This design was run with modified .lib files in place of the original ASAP7 PDK's. Gate delays, capacitances and power were changed (see the excerpt below), so these are not the results of the original ASAP7. The PDK's .lef, .gds and wire RC files are unchanged.

--- config.mk ---
export PLATFORM = asap7
export DESIGN_NAME = mod_updown_counter_flat
export DESIGN_NICKNAME = d
export VERILOG_FILES = /design/src/rtl/mod_updown_counter_if.sv /design/src/rtl/mod_updown_counter.sv /design/src/flat_wrapper.sv
export SDC_FILE = /design/constraint.sdc
export NUM_CORES = 1
export LEC_CHECK = 0
export ABC_CLOCK_PERIOD_IN_PS = 335
export BUFFER_PORTS_ARGS = -buffer_cell BUFx2_ASAP7_75t_R
export CORE_AREA = 1.2 1.2 5.3 5.5
export CORNER = TC
export CTS_CLUSTER_SIZE = 20
export DETAILED_ROUTE_END_ITERATION = 6
export DIE_AREA = 0 0 6.5 6.7
export GPL_ROUTABILITY_DRIVEN = 0
export PLACE_DENSITY = 0.76
export SKIP_LAST_GASP = 1
export SYNTH_ARGS = -nofsm -noshare
export SYNTH_HDL_FRONTEND = slang
export SYNTH_SLANG_ARGS = --single-unit
export TC_NLDM_LIB_FILES = /design/modified/asap7sc7p5t_AO_RVT_TT_nldm_211120.lib /design/modified/asap7sc7p5t_INVBUF_RVT_TT_nldm_220122.lib /design/modified/asap7sc7p5t_OA_RVT_TT_nldm_211120.lib /design/modified/asap7sc7p5t_SIMPLE_RVT_TT_nldm_211120.lib /design/modified/asap7sc7p5t_SEQ_RVT_TT_nldm_220123.lib
--- constraint.sdc ---
# times in ps, capacitances in fF
create_clock -name clk -period 335 [get_ports clk]
set_input_delay 67 -clock clk [delete_from_list [all_inputs] [get_ports clk]]
set_output_delay 67 -clock clk [all_outputs]
set_load 1 [all_outputs]
--- src/rtl/mod_updown_counter_if.sv ---
// Control/status bundle for mod_updown_counter: the master drives the controls,
// and the counter (slave) returns its count and flags.
interface mod_updown_counter_if #(
    parameter int WIDTH = 4
);
    logic             clear;
    logic             load;
    logic [WIDTH-1:0] load_val;
    logic             en;
    logic             up;
    logic [WIDTH-1:0] q;
    logic             tc;
    logic             wrap;
    logic             ovf;

    modport master (
        output clear, load, load_val, en, up,
        input  q, tc, wrap, ovf
    );

    modport slave (
        input  clear, load, load_val, en, up,
        output q, tc, wrap, ovf
    );
endinterface

--- src/rtl/mod_updown_counter.sv ---
// Synchronous up/down counter with a programmable modulus, clamped parallel load,
// synchronous clear, and optional saturation at the range ends.
module mod_updown_counter #(
    parameter int     WIDTH    = 4,
    parameter longint MODULUS  = 16,
    parameter bit     SATURATE = 1'b0
) (
    input  logic                     clk,
    input  logic                     reset,
    mod_updown_counter_if.slave      bus
);
    // One extra bit so that MODULUS = 2^WIDTH can be represented in the compares
    localparam int             CW      = WIDTH + 1;
    localparam logic [CW-1:0]  MOD_EXT = CW'(MODULUS);
    localparam logic [CW-1:0]  MOD_M1  = CW'(MODULUS - 1);
    localparam logic [WIDTH-1:0] TOP   = MOD_M1[WIDTH-1:0];

    logic [WIDTH-1:0] r_q;
    logic             r_wrap;
    logic             r_ovf;

    logic [WIDTH-1:0] w_q_nxt;
    logic             w_wrap_nxt;
    logic             w_ovf_nxt;
    logic             w_at_top;
    logic             w_at_bot;
    logic [WIDTH-1:0] w_load_clamped;

    assign w_at_top = ({1'b0, r_q} == MOD_M1);
    assign w_at_bot = (r_q == '0);
    assign w_load_clamped = ({1'b0, bus.load_val} < MOD_EXT) ? bus.load_val : TOP;

    always_comb begin
        w_q_nxt    = r_q;
        w_wrap_nxt = 1'b0;
        w_ovf_nxt  = r_ovf;
        if (bus.clear) begin
            w_q_nxt   = '0;
            w_ovf_nxt = 1'b0;
        end else if (bus.load) begin
            w_q_nxt   = w_load_clamped;
            w_ovf_nxt = 1'b0;
        end else if (bus.en) begin
            if (bus.up) begin
                if (w_at_top) begin
                    w_ovf_nxt = 1'b1;
                    if (!SATURATE) begin
                        w_q_nxt    = '0;
                        w_wrap_nxt = 1'b1;
                    end
                end else begin
                    w_q_nxt = r_q + WIDTH'(1);
                end
            end else begin
                if (w_at_bot) begin
                    w_ovf_nxt = 1'b1;
                    if (!SATURATE) begin
                        w_q_nxt    = TOP;
                        w_wrap_nxt = 1'b1;
                    end
                end else begin
                    w_q_nxt = r_q - WIDTH'(1);
                end
            end
        end
    end

    always_ff @(posedge clk or negedge reset) begin
        if (!reset) begin
            r_q    <= '0;
            r_wrap <= 1'b0;
            r_ovf  <= 1'b0;
        end else begin
            r_q    <= w_q_nxt;
            r_wrap <= w_wrap_nxt;
            r_ovf  <= w_ovf_nxt;
        end
    end

    // Terminal count is combinational so a cascaded stage sees it on the same edge
    assign bus.tc   = bus.en & ((bus.up & w_at_top) | (~bus.up & w_at_bot));
    assign bus.q    = r_q;
    assign bus.wrap = r_wrap;
    assign bus.ovf  = r_ovf;
endmodule

--- src/flat_wrapper.sv ---
// flat-port wrapper written by rule: the top's interface ports become plain ports
module mod_updown_counter_flat 
#(
    parameter int     WIDTH    = 4,
    parameter longint MODULUS  = 16,
    parameter bit     SATURATE = 1'b0
)
  (clk, reset, bus_clear, bus_load, bus_load_val, bus_en, bus_up, bus_q, bus_tc, bus_wrap, bus_ovf);
  mod_updown_counter_if #(.WIDTH(WIDTH)) bus_i ();
  input  logic clk;
  input  logic reset;
  input wire logic [$bits(bus_i.clear)-1:0] bus_clear;
  input wire logic [$bits(bus_i.load)-1:0] bus_load;
  input wire logic [$bits(bus_i.load_val)-1:0] bus_load_val;
  input wire logic [$bits(bus_i.en)-1:0] bus_en;
  input wire logic [$bits(bus_i.up)-1:0] bus_up;
  output wire logic [$bits(bus_i.q)-1:0] bus_q;
  output wire logic [$bits(bus_i.tc)-1:0] bus_tc;
  output wire logic [$bits(bus_i.wrap)-1:0] bus_wrap;
  output wire logic [$bits(bus_i.ovf)-1:0] bus_ovf;
  assign bus_i.clear = bus_clear;
  assign bus_i.load = bus_load;
  assign bus_i.load_val = bus_load_val;
  assign bus_i.en = bus_en;
  assign bus_i.up = bus_up;
  assign bus_q = bus_i.q;
  assign bus_tc = bus_i.tc;
  assign bus_wrap = bus_i.wrap;
  assign bus_ovf = bus_i.ovf;
  mod_updown_counter #(.WIDTH(WIDTH), .MODULUS(MODULUS), .SATURATE(SATURATE)) u_core (.clk(clk), .reset(reset), .bus(bus_i));
endmodule
--- asap7_excerpts/config.mk ---
# Excerpt of asap7/config.mk
# A value set with ?= is a default, which the design's own settings replace.
export DONT_USE_CELLS          = *x1p*_ASAP7* *xp*_ASAP7*
export DONT_USE_CELLS          += SDF* ICG*
export PLACE_DENSITY ?= 0.60
export MIN_ROUTING_LAYER       ?= M2
export MIN_CLK_ROUTING_LAYER   ?= M4
export MAX_ROUTING_LAYER       ?= M7
--- asap7_excerpts/tech.lef ---
# Excerpt of asap7/lef/asap7_tech_1x_201209.lef
LAYER M1
  TYPE ROUTING ;
  DIRECTION VERTICAL ;
  PITCH 0.036 ;
  WIDTH 0.018 ;
END M1
LAYER M2
  TYPE ROUTING ;
  DIRECTION HORIZONTAL ;
  WIDTH 0.018 ;
  PITCH 0.045 0.036 ;
END M2
LAYER M3
  TYPE ROUTING ;
  DIRECTION VERTICAL ;
  PITCH 0.036 ;
  WIDTH 0.018 ;
END M3
LAYER M4
  TYPE ROUTING ;
  DIRECTION HORIZONTAL ;
  PITCH 0.048 ;
  WIDTH 0.024 ;
END M4
LAYER M5
  TYPE ROUTING ;
  DIRECTION VERTICAL ;
  PITCH 0.048 ;
  WIDTH 0.024 ;
END M5
LAYER M6
  TYPE ROUTING ;
  DIRECTION HORIZONTAL ;
  PITCH 0.064 ;
  WIDTH 0.032 ;
END M6
LAYER M7
  TYPE ROUTING ;
  DIRECTION VERTICAL ;
  PITCH 0.064 ;
  WIDTH 0.032 ;
  TYPE ROUTING ;
  DIRECTION VERTICAL ;
END M7
# Excerpt of asap7/lef/asap7sc7p5t_28_R_1x_220121a.lef
SITE asap7sc7p5t
  CLASS CORE ;
  SIZE 0.054 BY 0.270 ;
END asap7sc7p5t
--- asap7_excerpts/setRC.tcl ---
# Excerpt of asap7/setRC.tcl
# kohm/um and fF/um, for estimates until the routed wires are extracted.
set_layer_rc -layer M2 -resistance 4.62311E-02 -capacitance 1.84542E-01
set_layer_rc -layer M3 -resistance 3.63251E-02 -capacitance 1.53955E-01
set_layer_rc -layer M4 -resistance 2.03083E-02 -capacitance 1.89434E-01
set_layer_rc -layer M5 -resistance 1.93005E-02 -capacitance 1.71593E-01
set_layer_rc -layer M6 -resistance 1.18619E-02 -capacitance 1.76146E-01
set_layer_rc -layer M7 -resistance 1.25311E-02 -capacitance 1.47030E-01
set_wire_rc -signal -resistance 3.23151E-02 -capacitance 1.73323E-01
set_wire_rc -clock -resistance 5.13971E-02 -capacitance 1.44549E-01
--- asap7_excerpts/modified/cells.lib ---
/* modified .lib: these are not the original PDK's values */
/* Excerpt of the modified library that the flow read. Cells: for some kinds of gate, the type with
   the most instances after synthesis of the first run. It also covers part of the worst setup path
   after synthesis of the first run. Some of that path's arcs have their delay table, with only the
   index points near the path's slews and loads. The other tables are samples, cut to their first
   index points. Units and nominal conditions, the same in each file, are given once. Other cells,
   attributes and tables are omitted. */
/* /design/modified/asap7sc7p5t_AO_RVT_TT_nldm_211120.lib (modified) */
library (asap7sc7p5t_AO_RVT_TT_nldm_211120) {
  delay_model : table_lookup;
  capacitive_load_unit (1,ff);
  leakage_power_unit : "1pW";
  time_unit : "1ps";
  voltage_unit : "1V";
  input_threshold_pct_fall : 50;
  input_threshold_pct_rise : 50;
  nom_voltage : 0.7;
  output_threshold_pct_fall : 50;
  output_threshold_pct_rise : 50;
  slew_lower_threshold_pct_fall : 10;
  slew_lower_threshold_pct_rise : 10;
  slew_upper_threshold_pct_fall : 90;
  slew_upper_threshold_pct_rise : 90;
  lu_table_template (delay_template_7x7_x1) {
    variable_1 : input_net_transition;
    variable_2 : total_output_net_capacitance;
  }
  cell (AO32x1_ASAP7_75t_R) {
    area : 0.11664;
    leakage_power () {
      value : 180.801;
    }
    pin (Y) {
      direction : output;
      function : "(A1 * A2 * A3) + (B1 * B2)";
      timing () {
        related_pin : "A1";
        timing_sense : positive_unate;
        timing_type : combinational;
        cell_rise (delay_template_7x7_x1) {
          index_1 ("5, 10");
          index_2 ("0.72, 1.44");
          values ( \
            "18.1024, 21.1047", \
            "19.1603, 22.2066" \
          );
        }
      }
    }
    pin (A1) {
      direction : input;
      capacitance : 0.442111;
    }
    pin (A2) {
      direction : input;
      capacitance : 0.366847;
    }
    pin (A3) {
      direction : input;
      capacitance : 0.409488;
    }
    pin (B1) {
      direction : input;
      capacitance : 0.389885;
    }
    pin (B2) {
      direction : input;
      capacitance : 0.352997;
    }
  }
}
/* /design/modified/asap7sc7p5t_INVBUF_RVT_TT_nldm_220122.lib (modified) */
library (asap7sc7p5t_INVBUF_RVT_TT_nldm_211120) {
  lu_table_template (delay_template_7x7_x1) {
    variable_1 : input_net_transition;
    variable_2 : total_output_net_capacitance;
  }
  power_lut_template (power_template_7x7_x1) {
    variable_1 : input_transition_time;
    variable_2 : total_output_net_capacitance;
  }
  cell (BUFx2_ASAP7_75t_R) {
    area : 0.0729;
    leakage_power () {
      value : 233.288;
    }
    pin (Y) {
      direction : output;
      function : "A";
    }
    pin (A) {
      direction : input;
      capacitance : 0.42208;
    }
  }
  cell (BUFx6f_ASAP7_75t_R) {
    area : 0.1458;
    pin (Y) {
      direction : output;
      function : "A";
      timing () {
        related_pin : "A";
        timing_sense : positive_unate;
        timing_type : combinational;
        cell_rise (delay_template_7x7_x1) {
          index_1 ("5, 10, 20");
          index_2 ("2.88, 5.76");
          values ( \
            "11.7511, 13.6883", \
            "13.1359, 15.0691", \
            "15.7804, 17.7058" \
          );
        }
      }
    }
    pin (A) {
      direction : input;
      capacitance : 0.950267;
    }
  }
  cell (INVx1_ASAP7_75t_R) {
    area : 0.04374;
    leakage_power () {
      value : 71.6223;
    }
    pin (Y) {
      direction : output;
      function : "!A";
      internal_power () {
        related_pin : "A";
        rise_power (power_template_7x7_x1) {
          index_1 ("5, 10");
          index_2 ("0.72, 1.44");
          values ( \
            "0.141028, 0.144718", \
            "0.134835, 0.138316" \
          );
        }
      }
    }
    pin (A) {
      direction : input;
      capacitance : 0.526939;
    }
  }
  cell (INVx3_ASAP7_75t_R) {
    area : 0.0729;
    pin (Y) {
      direction : output;
      function : "!A";
      timing () {
        related_pin : "A";
        timing_sense : negative_unate;
        timing_type : combinational;
        cell_rise (delay_template_7x7_x1) {
          index_1 ("20, 40, 80");
          index_2 ("1.44, 2.88, 5.76");
          values ( \
            "9.8439, 12.7393, 17.2618", \
            "13.1008, 17.2533, 23.4364", \
            "17.5886, 23.3278, 31.825" \
          );
        }
      }
    }
    pin (A) {
      direction : input;
      capacitance : 1.50183;
    }
  }
}
/* /design/modified/asap7sc7p5t_OA_RVT_TT_nldm_211120.lib (modified) */
library (asap7sc7p5t_OA_RVT_TT_nldm_211120) {
  lu_table_template (delay_template_7x7_x1) {
    variable_1 : input_net_transition;
    variable_2 : total_output_net_capacitance;
  }
  cell (OA21x2_ASAP7_75t_R) {
    area : 0.10206;
    leakage_power () {
      value : 339.64;
    }
    pin (Y) {
      direction : output;
      function : "(A1 * B) + (A2 * B)";
      timing () {
        related_pin : "A2";
        timing_sense : positive_unate;
        timing_type : combinational;
        cell_rise (delay_template_7x7_x1) {
          index_1 ("10, 20, 40, 80");
          index_2 ("1.44, 2.88, 5.76");
          values ( \
            "22.3981, 26.1454, 32.6326", \
            "25.5831, 29.3647, 35.8456", \
            "31.0671, 34.9004, 41.4294", \
            "38.2723, 42.1349, 48.7164" \
          );
        }
      }
    }
    pin (A1) {
      direction : input;
      capacitance : 0.576871;
    }
    pin (A2) {
      direction : input;
      capacitance : 0.608287;
    }
    pin (B) {
      direction : input;
      capacitance : 0.59556;
    }
  }
}
/* /design/modified/asap7sc7p5t_SIMPLE_RVT_TT_nldm_211120.lib (modified) */
library (asap7sc7p5t_SIMPLE_RVT_TT_nldm_211120) {
  lu_table_template (delay_template_7x7_x1) {
    variable_1 : input_net_transition;
    variable_2 : total_output_net_capacitance;
  }
  power_lut_template (power_template_7x7_x1) {
    variable_1 : input_transition_time;
    variable_2 : total_output_net_capacitance;
  }
  cell (AND4x1_ASAP7_75t_R) {
    area : 0.10206;
    leakage_power () {
      value : 124.373;
    }
    pin (Y) {
      direction : output;
      function : "(A * B * C * D)";
    }
    pin (A) {
      direction : input;
      capacitance : 0.505427;
    }
    pin (B) {
      direction : input;
      capacitance : 0.469643;
    }
    pin (C) {
      direction : input;
      capacitance : 0.466908;
    }
    pin (D) {
      direction : input;
      capacitance : 0.482612;
    }
  }
  cell (AND5x1_ASAP7_75t_R) {
    area : 0.11664;
    pin (Y) {
      direction : output;
      function : "(A * B * C * D * E)";
      timing () {
        related_pin : "E";
        timing_sense : positive_unate;
        timing_type : combinational;
        cell_rise (delay_template_7x7_x1) {
          index_1 ("5, 10, 20, 40");
          index_2 ("5.76, 11.52, 23.04");
          values ( \
            "89.745, 124.599, 192.188", \
            "91.193, 126.036, 193.631", \
            "93.5484, 128.38, 195.962", \
            "97.3264, 132.185, 199.779" \
          );
        }
      }
    }
    pin (A) {
      direction : input;
      capacitance : 0.438136;
    }
    pin (B) {
      direction : input;
      capacitance : 0.397513;
    }
    pin (C) {
      direction : input;
      capacitance : 0.396724;
    }
    pin (D) {
      direction : input;
      capacitance : 0.397947;
    }
    pin (E) {
      direction : input;
      capacitance : 0.42927;
    }
  }
  cell (NOR2x1_ASAP7_75t_R) {
    area : 0.08748;
    leakage_power () {
      value : 157.561;
    }
    pin (Y) {
      direction : output;
      function : "(!A * !B)";
      timing () {
        related_pin : "A";
        timing_sense : negative_unate;
        timing_type : combinational;
        cell_rise (delay_template_7x7_x1) {
          index_1 ("5, 10");
          index_2 ("0.72, 1.44");
          values ( \
            "9.8759, 12.8614", \
            "11.4759, 14.4849" \
          );
        }
      }
    }
    pin (A) {
      direction : input;
      capacitance : 0.961306;
    }
    pin (B) {
      direction : input;
      capacitance : 0.976493;
    }
  }
  cell (OR3x1_ASAP7_75t_R) {
    area : 0.08748;
    leakage_power () {
      value : 176.828;
    }
    pin (Y) {
      direction : output;
      function : "(A) + (B) + (C)";
      timing () {
        related_pin : "A";
        timing_sense : positive_unate;
        timing_type : combinational;
        cell_rise (delay_template_7x7_x1) {
          index_1 ("5, 10");
          index_2 ("0.72, 1.44, 2.88");
          values ( \
            "13.9699, 17.1832, 23.2897", \
            "15.7294, 18.9366, 25.0528" \
          );
        }
      }
    }
    pin (A) {
      direction : input;
      capacitance : 0.479122;
    }
    pin (B) {
      direction : input;
      capacitance : 0.44798;
    }
    pin (C) {
      direction : input;
      capacitance : 0.448212;
    }
  }
  cell (TIEHIx1_ASAP7_75t_R) {
    area : 0.04374;
    leakage_power () {
      value : 1.81504;
    }
    pin (H) {
      direction : output;
      function : "1";
    }
  }
  cell (XNOR2x1_ASAP7_75t_R) {
    area : 0.17496;
    leakage_power () {
      value : 399.639;
    }
    pin (Y) {
      direction : output;
      function : "(A * B) + (!A * !B)";
      timing () {
        related_pin : "A";
        timing_sense : positive_unate;
        timing_type : combinational;
        when : "B";
        cell_rise (delay_template_7x7_x1) {
          index_1 ("5, 10");
          index_2 ("0.72, 1.44");
          values ( \
            "22.1099, 24.6024", \
            "23.7566, 26.1394" \
          );
        }
      }
      internal_power () {
        related_pin : "B";
        when : "!A";
        rise_power (power_template_7x7_x1) {
          index_1 ("5, 10");
          index_2 ("0.72, 1.44, 2.88");
          values ( \
            "0.492998, 0.495903, 0.497403", \
            "0.488909, 0.491386, 0.495494" \
          );
        }
      }
    }
    pin (A) {
      direction : input;
      capacitance : 1.33721;
    }
    pin (B) {
      direction : input;
      capacitance : 1.33439;
    }
  }
}
/* /design/modified/asap7sc7p5t_SEQ_RVT_TT_nldm_220123.lib (modified) */
library (asap7sc7p5t_SEQ_RVT_TT_nldm_220123) {
  lu_table_template (delay_template_7x7) {
    variable_1 : input_net_transition;
    variable_2 : total_output_net_capacitance;
  }
  power_lut_template (passive_power_template_7x1) {
    variable_1 : input_transition_time;
  }
  cell (DFFASRHQNx1_ASAP7_75t_R) {
    area : 0.37908;
    leakage_power () {
      value : 415.519;
    }
    pin (QN) {
      direction : output;
      function : "IQN";
      timing () {
        related_pin : "CLK";
        timing_sense : non_unate;
        timing_type : rising_edge;
        cell_fall (delay_template_7x7) {
          index_1 ("5, 10");
          index_2 ("2.88, 5.76");
          values ( \
            "63.8553, 76.613", \
            "65.4981, 78.2558" \
          );
        }
      }
    }
    pin (CLK) {
      direction : input;
      capacitance : 0.532334;
      internal_power () {
        when : "(!D * !RESETN * !SETN * !QN)";
        rise_power (passive_power_template_7x1) {
          index_1 ("5, 10");
          values ( \
            "0.280365, 0.277313" \
          );
        }
      }
    }
    pin (D) {
      direction : input;
      capacitance : 0.645931;
    }
    pin (RESETN) {
      direction : input;
      capacitance : 0.850758;
    }
    pin (SETN) {
      direction : input;
      capacitance : 1.24137;
    }
    ff (IQN,IQNN) {
      clear : "!SETN";
      clocked_on : "CLK";
      next_state : "!D";
      preset : "!RESETN";
    }
  }
}
Results with the modified .lib:
; After elaboration in Yosys (flattened, before gate mapping)
; Cells that the tools add are included.
[word_totals]
reg_bits = 6
output_inout_bits = 7
[classes]
n_addsub = 2
eq_ne = 2
n_mux = 18
bitwise = 5
reduce_logical = 4
[ops]
columns = cell, n
row1 = $mux 4, 6
row2 = $mux 1, 12
row3 = $add 4x1->4 const B, 1
row4 = $eq 4x4->1 const B, 1
row5 = $logic_not 4->1, 1
row6 = $ne 4x3->1 const B, 1
row7 = $reduce_bool 4->1, 1
row8 = $sub 4x1->4 const B, 1
row9 = $and 1x1->1, 3
row10 = $reduce_and 3->1, 1
row11 = $reduce_bool 3->1, 1
row12 = $not 1->1, 1
row13 = $or 1x1->1, 1

; Depth between registers and ports, before layout
; Gate-level depths: netlist of the first run.
[logic_depth]
ltp_word = 6
mapped_depth = 6
ltp_nobuf = 4

; Least setup slack after synthesis of the first run
; No wires, ideal clock.
[synth_path]
path_type = reg-to-output
from = reg u_core.r_q[1] (netlist: u_core.bus.q[1])
to = out bus_tc
arrival_ps = 186.0
required_time_ps = 268.0
path_slack_ps = 82.0
stages_incl_launch_ff = 5
path_cell_list = DFFASRHQNx1 INVx3 AND5x1 OA21x2 BUFx6f
[synth_between]
elab_chain_cells = 4
[synth_lines]
columns = element, line_no
row1 = start: declaration, mod_updown_counter.sv:18  ; logic [WIDTH-1:0] r_q;
row2 = start signal: assignment, mod_updown_counter.sv:74  ; r_q <= w_q_nxt;
row3 = $eq 4x4->1 or $logic_not 4->1 (tied branches), "mod_updown_counter.sv:29, mod_updown_counter.sv:30"
row4 = $and 1x1->1, mod_updown_counter.sv:81  ; assign bus.tc = bus.en & ((bus.up & w_at_top) | (~bus.up & w_at_bot));
row5 = $or 1x1->1 (*), mod_updown_counter.sv:81
row6 = $and 1x1->1 (*), mod_updown_counter.sv:81
row7 = end: declaration, flat_wrapper.sv:18  ; output wire logic [$bits(bus_i.tc)-1:0] bus_tc;
; Mark *: on every way between the ends. The rest lies on a longest branch, timed or not.

; Final worst setup path of the first run
[layout_path]
from = reg u_core.r_q[0] (netlist: u_core.bus.q[0])
to = out bus_tc
; The elaborated chain is that of the path after synthesis.

; Cells and area after synthesis of the first run, for the excerpt's cell types
[synth_cell_usage]
columns = cell_type, n, total_area_um2
row1 = INVx1, 7, 0.306
row2 = DFFASRHQNx1, 6, 2.274
row3 = AND4x1, 3, 0.306
row4 = OA21x2, 3, 0.306
row5 = OR3x1, 3, 0.262
row6 = BUFx2, 3, 0.219
row7 = XNOR2x1, 2, 0.350
row8 = AND5x1, 2, 0.233
row9 = AO32x1, 2, 0.233
row10 = NOR2x1, 2, 0.175
row11 = BUFx6f, 1, 0.146
row12 = INVx3, 1, 0.073
row13 = TIEHIx1, 1, 0.044
row14 = types not in the excerpt (15), 20, 2.274
row15 = all cells, 56, 7.203

; Worst setup path after synthesis of the first run, arc by arc
; No wires, ideal clock.
[synth_path_start]
path_type = reg-to-output
launch_clock_arrival_ps = 0.0
[synth_path_arcs]
columns = cell_type, pins, edges, input_transition_ps, fanout, load_cap_fF, arc_delay_ps
row1 = DFFASRHQNx1, CLK to QN, rise to fall, 0.0, 5, 4.18, 68.0
row2 = INVx3, A to Y, fall to rise, 44.1, 5, 2.75, 17.5
row3 = AND5x1, E to Y, rise to rise, 19.7, 1, 0.61, 62.3
row4 = OA21x2, A2 to Y, rise to rise, 23.4, 1, 0.95, 25.2
row5 = BUFx6f, A to Y, rise to rise, 10.5, 3, 2.48, 13.0
[synth_path_end]
arrival_ps = 186.0
required_time_ps = 268.0
path_slack_ps = 82.0

Results with the modified .lib:
==> reports/results.tsv, run 1 <==
metric	value	unit
leakage power	10.1	nW
die area	43.6	sq um
cells along the critical path	INVx8, AND5x1, OA21x2, BUFx2	
Highest Signal Layer	M5	
drt via density	5.29	
syn_area_per_cell	0.129	sq um
Setup TNS Final	0	ps
die height	6.70	um
Netlist cell types	28	
Clock Latency Late Sink	28	ps
register area	2.27	sq um
Nets	86	
crit start category	flip-flop	
RSZ-0062 raised after global routing	no	
clock skew	1.84	ps
maxcap violations	0	
core area	16.4	sq um
number of global-route vias before repair	550	
synthesized flop and latch total	6	
Sink Count	6	
top post-synthesis cells by area	DFFASRHQNx1 (32%), XNOR2x1 (4.9%), AND4x1 (4.3%), INVx1 (4.3%), OA21x2 (4.3%)	
M3 WL post-DR	59	um
Setup Fix Bufs, Post-CTS	0	
Synth area leader	DFFASRHQNx1	
cts hold-fix bufs	0	
M4 wire length	17	um
row count	15	
DP Area	8.75	sq um
DRT M2 WL	45	um
Ports	17	
status	complete, no violations	
WP data arrival	237	ps
FILL cells	101	
yosys warns	1	
Initial Util	43.9	%
critical path class	flip-flop to output pin	
clock root buffer	BUFx2	
Hold WC Path Type	input pin to asynchronous set/reset pin	
sequential area share after synthesis	31.6	%
hpwl dp	107	um
Finished Layout Cells	104	
design area	8.97	sq um
die width	6.50	um
CTS tree	built	
Crit. End Element	output pin	
synthesized instance count	56	
slowest CP cell	DFFASRHQNx1	
first-pass GRT wire length	224	um
Final Hold Viols	0	
R2R depth	4	
Final WS setup	31.0	ps
Synth-to-Final Area Change	24.5	%
Slew headroom	74.8	%
Worst-path clk slew	11	ps
delay of the slowest cell on the worst path	86	ps
CTS Buf Count	3	
drt first pass iters	2	
total track usage	4.14	%
Placed Cells incl. Taps	101	
Vias	550	
CTS H-tree depth	1	
multi-input logic area	3.53	sq um
routed wire length	131	um
DRC viols	0	
Critical Path Fanout Max	6	
PortBufs	16	
setup violators final	0	
Final Slew Violations	0	
ratio of cells with drive above 1 in the final layout	45.9	%
Antenna Violating Nets Remaining	0	
Max Fclk	3.29	GHz
maximum VDD drop	2.04	mV
Required @ worst endpoint	268	ps
Tcrit/Tclk final	90.8	%
worst slew pin tran	80.8	ps
post-synth top area share	31.6	%
mapped cell area	7.20	sq um
DR WL/cell	1.26	um
# diodes	0	
initial DRC count	17	
post-layout min period	304	ps
pre-CTS WS	58.9	ps
largest net degree at the start of global routing	8	
post-CTS sizing	0	
GRT overflow	0	
Max clock buf depth	2	
pwr dens	5960	nW/um^2
==> cells in the final DEF, fill, tap and decap left out, drive strengths merged <==
cell type  synthesis  layout
AND3               3       3
BUF                6      19
AO221              1       1
OAI21              1       1
OA211              1       1
AO21               1       1
OR3                3       3
INV               11      11
OR2                1       1
NOR3               1       1
OA21               3       3
TIEHI              1       6
AND2               4       4
DFFASRHQN          6       6
XNOR2              3       3
AO32               2       2
NOR2               2       2
AND5               2       2
AND4               4       4
==> logic make-up (layout without fill, tap and decap cells) <==
group           Yosys count  count (layout)  synth area share [%]
xor+xnor                  3               3                  7.09
flops                     6               6                  31.6
compound gates            9               9                  14.0
other cells               1               6                 0.607
buf+inv                  17              30                  18.8
simple gates             20              20                  27.9
==> worst max-delay path: cells and delay by family, from the launching register on <==
family	cells	cell delay, ps
AOI/OAI and AO/OA	1	29
buffers and inverters	2	31
DFF	1	86
and+or+nand+nor	1	63
==> through the flow <==
stage                     util, %  hold WS, ps  power (mW)
after floorplan                 -         46.9      0.0346
after CTS                    54.7         31.2      0.0536
after global placement       53.3         62.2      0.0369
final                        54.7         31.1      0.0534
after detailed placement     53.3         62.3      0.0370
after global routing         54.7         31.1      0.0560
==> power breakdown <==
part	total, mW	switching [mW]	internal [mW]	leakage, nW
registers	0.0189	0.00249	0.0164	1.32
clock network	0.0166	0.00750	0.00914	0.350
logic	0.0178	0.00765	0.0102	8.46
total	0.0534	0.0176	0.0357	10.1
==> cells in the mapped netlist <==
cell / number
INVx1: 7
DFFASRHQNx1: 6
AND2x2: 3
AND3x1: 3
AND4x1: 3
BUFx2: 3
OA21x2: 3
OR3x1: 3
AND5x1: 2
AO32x1: 2
INVx2: 2
NOR2x1: 2
XNOR2x1: 2
AND2x4: 1
AND4x2: 1
AO21x1: 1
AO221x1: 1
BUFx12f: 1
BUFx3: 1
BUFx6f: 1
INVx3: 1
INVx8: 1
NOR3x1: 1
OA211x2: 1
OAI21x1: 1
OR2x2: 1
TIEHIx1: 1
XNOR2x2: 1
==> worst paths after layout <==
kind | from | to | slack [ps]
setup reg to reg | u_core.bus.q[0] | u_core.bus.q[1] | 91
hold reg to reg | u_core.bus.ovf | u_core.bus.ovf | 69
max in group asynchronous | reset | u_core.bus.q[3] | 289
hold / removal | reset | u_core.bus.q[1] | 31
setup / recovery | u_core.bus.q[0] | bus_tc | 31
min in group clk | bus_load_val[2] | u_core.bus.q[2] | 59
==> metal layers <==
metal | vias up | GRT usage (%)
M1 | 213 | -
M2 | 283 | 8.35
M3 | 45 | 7.70
M4 | 9 | 2.13
M5 | 0 | 2.26
M6 | 0 | 0
M7 | - | 0
==> registers in the layout, indices dropped and copies added (netlist names) <==
register         cells
u_core.bus.ovf       1
u_core.bus.q         4
u_core.bus.wrap      1
==> layout make-up <==
| cell class | count | area share, % |
|---|---|---|
| inverters | 11 | 7.15 |
| well taps | 30 | 9.76 |
| tie cells | 6 | 2.93 |
| clock buffers | 3 | 2.44 |
| flip-flops and latches | 6 | 25.4 |
| multi-input cells | 32 | 39.3 |
| repair buffers | 16 | 13.0 |
Power figures use the tool's default switching activity.
==> run 2: changes to the inputs <==
--- a/config.mk
+++ b/config.mk
@@ -9,11 +9,12 @@
 export BUFFER_PORTS_ARGS = -buffer_cell BUFx2_ASAP7_75t_R
 export CORE_AREA = 1.2 1.2 5.3 5.5
 export CORNER = TC
+export CTS_BUF_LIST = BUFx8_ASAP7_75t_R BUFx16f_ASAP7_75t_R
 export CTS_CLUSTER_SIZE = 20
 export DETAILED_ROUTE_END_ITERATION = 6
 export DIE_AREA = 0 0 6.5 6.7
 export GPL_ROUTABILITY_DRIVEN = 0
-export PLACE_DENSITY = 0.76
+export PLACE_DENSITY = 0.7
 export SKIP_LAST_GASP = 1
 export SYNTH_ARGS = -nofsm -noshare
 export SYNTH_HDL_FRONTEND = slang
Results with the modified .lib:
==> run 2 against run 1 <==
  * Clock power up 130%
  * Power up 41%
  * Combinational power about the same
  * Sequential power about the same
  * Hold slack worse by 3.1 ps
  * Die area unchanged
  * Register-to-register slack about the same
  * Final cell count unchanged
  * Flip-flop and latch count unchanged
  * Critical path type unchanged
==> reports/results.tsv, run 2 (same netlist as run 1, synthesis figures left out) <==
metric	value	unit	change
status	complete, no violations		unchanged
drt first pass iters	2		unchanged
leakage power	11.0	nW	was 10.1 nW
maximum VDD drop	2.27	mV	was 2.04 mV
CTS tree	built		unchanged
most frequent cells in the layout	BUFx2 (16), INVx1 (7), DFFASRHQNx1 (6), TIEHIx1 (6)		was BUFx2 (19), INVx1 (7), DFFASRHQNx1 (6), TIEHIx1 (6)
maxcap violations	0		unchanged
clock root buffer	BUFx8		was BUFx2
first-pass GRT wire length	210	um	was 224 um
crit start category	flip-flop		unchanged
Ports	17		unchanged
critical path class	flip-flop to output pin		unchanged
Initial Util	43.9	%	unchanged
Required @ worst endpoint	268	ps	about the same
Antenna Violating Nets Remaining	0		unchanged
post-CTS sizing	0		unchanged
commonest non-fill, non-tap cell in the layout	BUFx2		unchanged
initial DRC count	36		was 17
design area	9.27	sq um	was 8.97 sq um
DP Area	8.75	sq um	unchanged
hpwl dp	107	um	about the same
DRC viols	0		unchanged
Nets	86		unchanged
RSZ-0062 raised after global routing	no		unchanged
# diodes	0		unchanged
clock skew	0.577	ps	was 1.84 ps
DR WL/cell	1.21	um	was 1.26 um
ratio of cells with drive above 1 in the final layout	45.9	%	unchanged
total track usage	3.91	%	was 4.14%
Slew headroom	74.5	%	was 74.8%
Final Slew Violations	0		unchanged
hold_ws	28.0	ps	was 31.1 ps
CTS H-tree depth	1		unchanged
worst slew pin tran	81.6	ps	was 80.8 ps
cts hold-fix bufs	0		unchanged
GRT overflow	0		unchanged
pwr dens	8100	nW/um^2	was 5960 nW/um^2
setup violators final	0		unchanged
Worst-path clk slew	8	ps	was 11 ps
die height	6.70	um	unchanged
max FFs per register	4		unchanged
number of global-route vias before repair	505		was 550
Setup TNS Final	0	ps	unchanged
PortBufs	16		unchanged
Vias	541		was 550
routed wire length	126	um	was 131 um
Synth-to-Final Area Change	28.7	%	was 24.5%
Hold WC Path Type	input pin to asynchronous set/reset pin		unchanged
die area	43.6	sq um	unchanged
die width	6.50	um	unchanged
drt via density	5.20		was 5.29
CTS Buf Count	3		unchanged
post-layout min period	309	ps	was 304 ps
Clock Latency Late Sink	32	ps	was 28 ps
Setup Fix Bufs, Post-CTS	0		unchanged
Sink Count	6		unchanged
Tcrit/Tclk final	92.4	%	was 90.8%
Crit. End Element	output pin		unchanged
WP data arrival	242	ps	was 237 ps
row count	15		unchanged
Critical Path Fanout Max	6		unchanged
largest net degree at the start of global routing	8		unchanged
Max Fclk	3.23	GHz	was 3.29 GHz
Final Hold Viols	0		unchanged
Max clock buf depth	2		unchanged
pre-CTS WS	58.9	ps	about the same
Final WS setup	25.5	ps	was 31.0 ps
core area	16.4	sq um	unchanged
[run 2: changes by cell type in the layout (fill, tap and decap cells not counted)]
cell   previous run  this run
BUFx2            19        16
BUFx8             0         3
[run 2: metal layers]
| layer | part of all wire [%] | up-vias | wire length (um) | track usage (%) |
|---|---|---|---|---|
| M3 | 48 | 31 | 60 | 7.39 |
| M7 | 0 | - | 0 | 0 |
| M5 | 9.5 | 0 | 12 | 3.09 |
| M6 | 0 | 0 | 0 | 0 |
| M1 | - | 213 | - | - |
| M4 | 8.7 | 15 | 11 | 1.75 |
| M2 | 33 | 282 | 41 | 7.19 |
[run 2: worst max-delay path, stage by stage, from the launching register on]
cell and delay [ps]:
DFFASRHQNx1 85, INVx8 15, AND5x1 63, OA21x2 29, BUFx2 16
[run 2: through the flow]
| stage | power, mW | cells | utilization [%] |
|---|---|---|---|
| floorplan | 0.0346 | 61 | - |
| global placement | 0.0370 | 101 | 53.3 |
| detailed placement | 0.0371 | 101 | 53.3 |
| CTS | 0.0753 | 104 | 56.5 |
| global route | 0.0777 | 104 | 56.5 |
| finish | 0.0751 | 104 | 56.5 |
[run 2: final cells by class]
type	count	area, sq um
fill	90	7.13
multi-input combinational	32	3.53
sequential	6	2.27
timing repair buffer	16	1.17
tap	30	0.875
inverter	11	0.642
clock buffer	3	0.525
tie	6	0.262
[run 2: worst paths after layout]
kind	endpoint	from	slack, ps	depth (start not counted)
min in group clk	u_core.bus.q[2]	bus_load_val[2]	57	2
max	bus_tc	u_core.bus.q[0]	26	4
max reg2reg	u_core.bus.q[1]	u_core.bus.q[0]	91	4
min	u_core.bus.q[1]	reset	28	1
max in group asynchronous	u_core.bus.q[2]	reset	295	1
min reg2reg	u_core.bus.ovf	u_core.bus.ovf	70	2
[run 2: power breakdown]
group	switching [mW]	internal, mW
registers	0.00257	0.0165
logic	0.00760	0.0102
clock network	0.00808	0.0302
total	0.0183	0.0569
==> run 3: changes to the inputs <==
--- a/config.mk
+++ b/config.mk
@@ -14,7 +14,7 @@
 export DETAILED_ROUTE_END_ITERATION = 6
 export DIE_AREA = 0 0 6.5 6.7
 export GPL_ROUTABILITY_DRIVEN = 0
-export PLACE_DENSITY = 0.7
+export PLACE_DENSITY_LB_ADDON = 0.15
 export SKIP_LAST_GASP = 1
 export SYNTH_ARGS = -nofsm -noshare
 export SYNTH_HDL_FRONTEND = slang
Results with the modified .lib:
==> run 3 against run 2 <==
  * Clock skew down 0.057 ps
  * Clock power about the same
  * Global-route usage up 0.25 points
  * Combinational power about the same
  * Power up 0.18%
  * Routed wire length up 6.3%
  * Via count up 2.2%
  * Design area unchanged
  * Register-to-register slack worse by 4 ps
  * Critical path type unchanged
==> reports/results.tsv, run 3 (same netlist as run 1, synthesis figures left out) <==
metric	value	unit	change
Vias	553		was 541
DR WL/cell	1.29	um	was 1.21 um
CP Launch Point	u_core.bus.q[0]		unchanged
row count	15		unchanged
FILL cells	96		was 90
Required @ worst endpoint	268	ps	about the same
clock skew	0.520	ps	was 0.577 ps
die width	6.50	um	unchanged
clock root buffer	BUFx8		unchanged
Placed Cells incl. Taps	101		unchanged
# diodes	0		unchanged
die area	43.6	sq um	unchanged
Final Hold Viols	0		unchanged
Worst-path clk slew	8	ps	about the same
Clock power frac	51.1	%	was 51.0%
Crit. End Element	output pin		unchanged
die height	6.70	um	unchanged
Worst R2R End	u_core.bus.q[1]		unchanged
DRC viols	0		unchanged
most frequent cells in the layout	BUFx2 (16), INVx1 (7), DFFASRHQNx1 (6), TIEHIx1 (6)		unchanged
Final Slew Violations	0		unchanged
critical path class	flip-flop to output pin		unchanged
pre-CTS WS	58.6	ps	was 58.9 ps
Finished Core Util	56.5	%	unchanged
drt first pass iters	2		unchanged
Finished Layout Cells	104		unchanged
PortBufs	16		unchanged
core area	16.4	sq um	unchanged
RSZ-0062 raised after global routing	no		unchanged
Synth-to-Final Area Change	28.7	%	unchanged
Net Sw Power	0.0184	mW	was 0.0183 mW
routed wire length	134	um	was 126 um
CTS H-tree depth	1		unchanged
GRT Max-Usage Layer	M3		unchanged
Slew headroom	73.8	%	was 74.5%
R2R depth	4		unchanged
maximum VDD drop	2.26	mV	was 2.27 mV
M4 usage	1.65	%	was 1.75%
setup violators final	0		unchanged
Combinational Power Share	23.6	%	was 23.7%
commonest non-fill, non-tap cell in the layout	BUFx2		unchanged
Global Route M3 Usage	8.08	%	was 7.39%
Antenna Violating Nets Remaining	0		unchanged
Nets	86		unchanged
ratio of cells with drive above 1 in the final layout	45.9	%	unchanged
hpwl dp	111	um	was 107 um
M2 GRT Util	7.57	%	was 7.19%
drt via density	5.32		was 5.20
Clock Latency Late Sink	32	ps	about the same
cts hold-fix bufs	0		unchanged
WP data arrival	241	ps	was 242 ps
CTS tree	built		unchanged
Setup TNS Final	0	ps	unchanged
Sink Count	6		unchanged
max FFs per register	4		unchanged
total track usage	4.16	%	was 3.91%
post-layout min period	308	ps	was 309 ps
Max clock buf depth	2		unchanged
GRT overflow	0		unchanged
Tcrit/Tclk final	92.0	%	was 92.4%
status	complete, no violations		unchanged
Seq pwr share	25.3	%	was 25.4%
crit start category	flip-flop		unchanged
CTS Buf Count	3		unchanged
R2R setup slack	86	ps	was 91 ps
Setup Fix Bufs, Post-CTS	0		unchanged
Initial Util	43.9	%	unchanged
Switching Fraction	24.4	%	was 24.3%
first-pass GRT wire length	218	um	was 210 um
Hold WC Path Type	input pin to asynchronous set/reset pin		unchanged
Final WS setup	26.6	ps	was 25.5 ps
total chip power	0.0753	mW	was 0.0751 mW
Max Fclk	3.24	GHz	was 3.23 GHz
CP endpoint	bus_tc		unchanged
leakage power	11.0	nW	unchanged
maxcap violations	0		unchanged
Critical Path Fanout Max	6		unchanged
pwr dens	8120	nW/um^2	was 8100 nW/um^2
Ports	17		unchanged
number of global-route vias before repair	526		was 505
largest net degree at the start of global routing	8		unchanged
initial DRC count	6		was 36
Int Power	0.0569	mW	about the same
post-CTS sizing	0		unchanged
worst slew pin tran	83.8	ps	was 81.6 ps
Worst R2R Start	u_core.bus.q[0]		unchanged
## run 3: cell counts in the layout (fill, tap and decap cells not counted)
Identical to the previous run, type by type.
## run 3: how the worst min path moves through the flow
stage                      from               to
after floorplan           reset   u_core.bus.ovf
after global placement    reset  u_core.bus.wrap
after detailed placement  reset  u_core.bus.wrap
after CTS                 reset  u_core.bus.wrap
after global routing      reset   u_core.bus.ovf
final                     reset   u_core.bus.ovf
## run 3: power by group through the flow
stage | registers [mW] | logic (mW) | clock network [mW]
6_report | 0.0191 | 0.0178 | 0.0384
5_1_grt | 0.0192 | 0.0188 | 0.0402
3_5_place_dp | 0.0193 | 0.0177 | 0
4_1_cts | 0.0191 | 0.0178 | 0.0389
3_3_place_gp | 0.0192 | 0.0178 | 0
2_1_floorplan | 0.0182 | 0.0164 | 0
## run 3: final cells by class
cell class	count	area, sq um	area share, %
sequential	6	2.27	24.5
multi-input combinational	32	3.53	38.1
tie	6	0.262	2.83
timing repair buffer	16	1.17	12.6
inverter	11	0.642	6.92
clock buffer	3	0.525	5.66
tap	30	0.875	9.43
## run 3: layer usage
metal | wire length, um | vias up
M1 | - | 214
M2 | 46 | 286
M3 | 60 | 42
M4 | 14 | 11
M5 | 11 | 0
M6 | 0 | 0
M7 | 0 | -
## run 3: through the flow
stage	hold slack, ps	area, sq um
finish	28.3	9.27
global route	29.3	9.27
CTS	28.3	9.27
detailed placement	62.3	8.75
global placement	62.1	8.75
floorplan	46.9	7.42
## run 3: critical path, stage by stage, from the launching register on
cell and delay, ps:
DFFASRHQNx1 86, INVx8 15, AND5x1 62, OA21x2 28, BUFx2 16
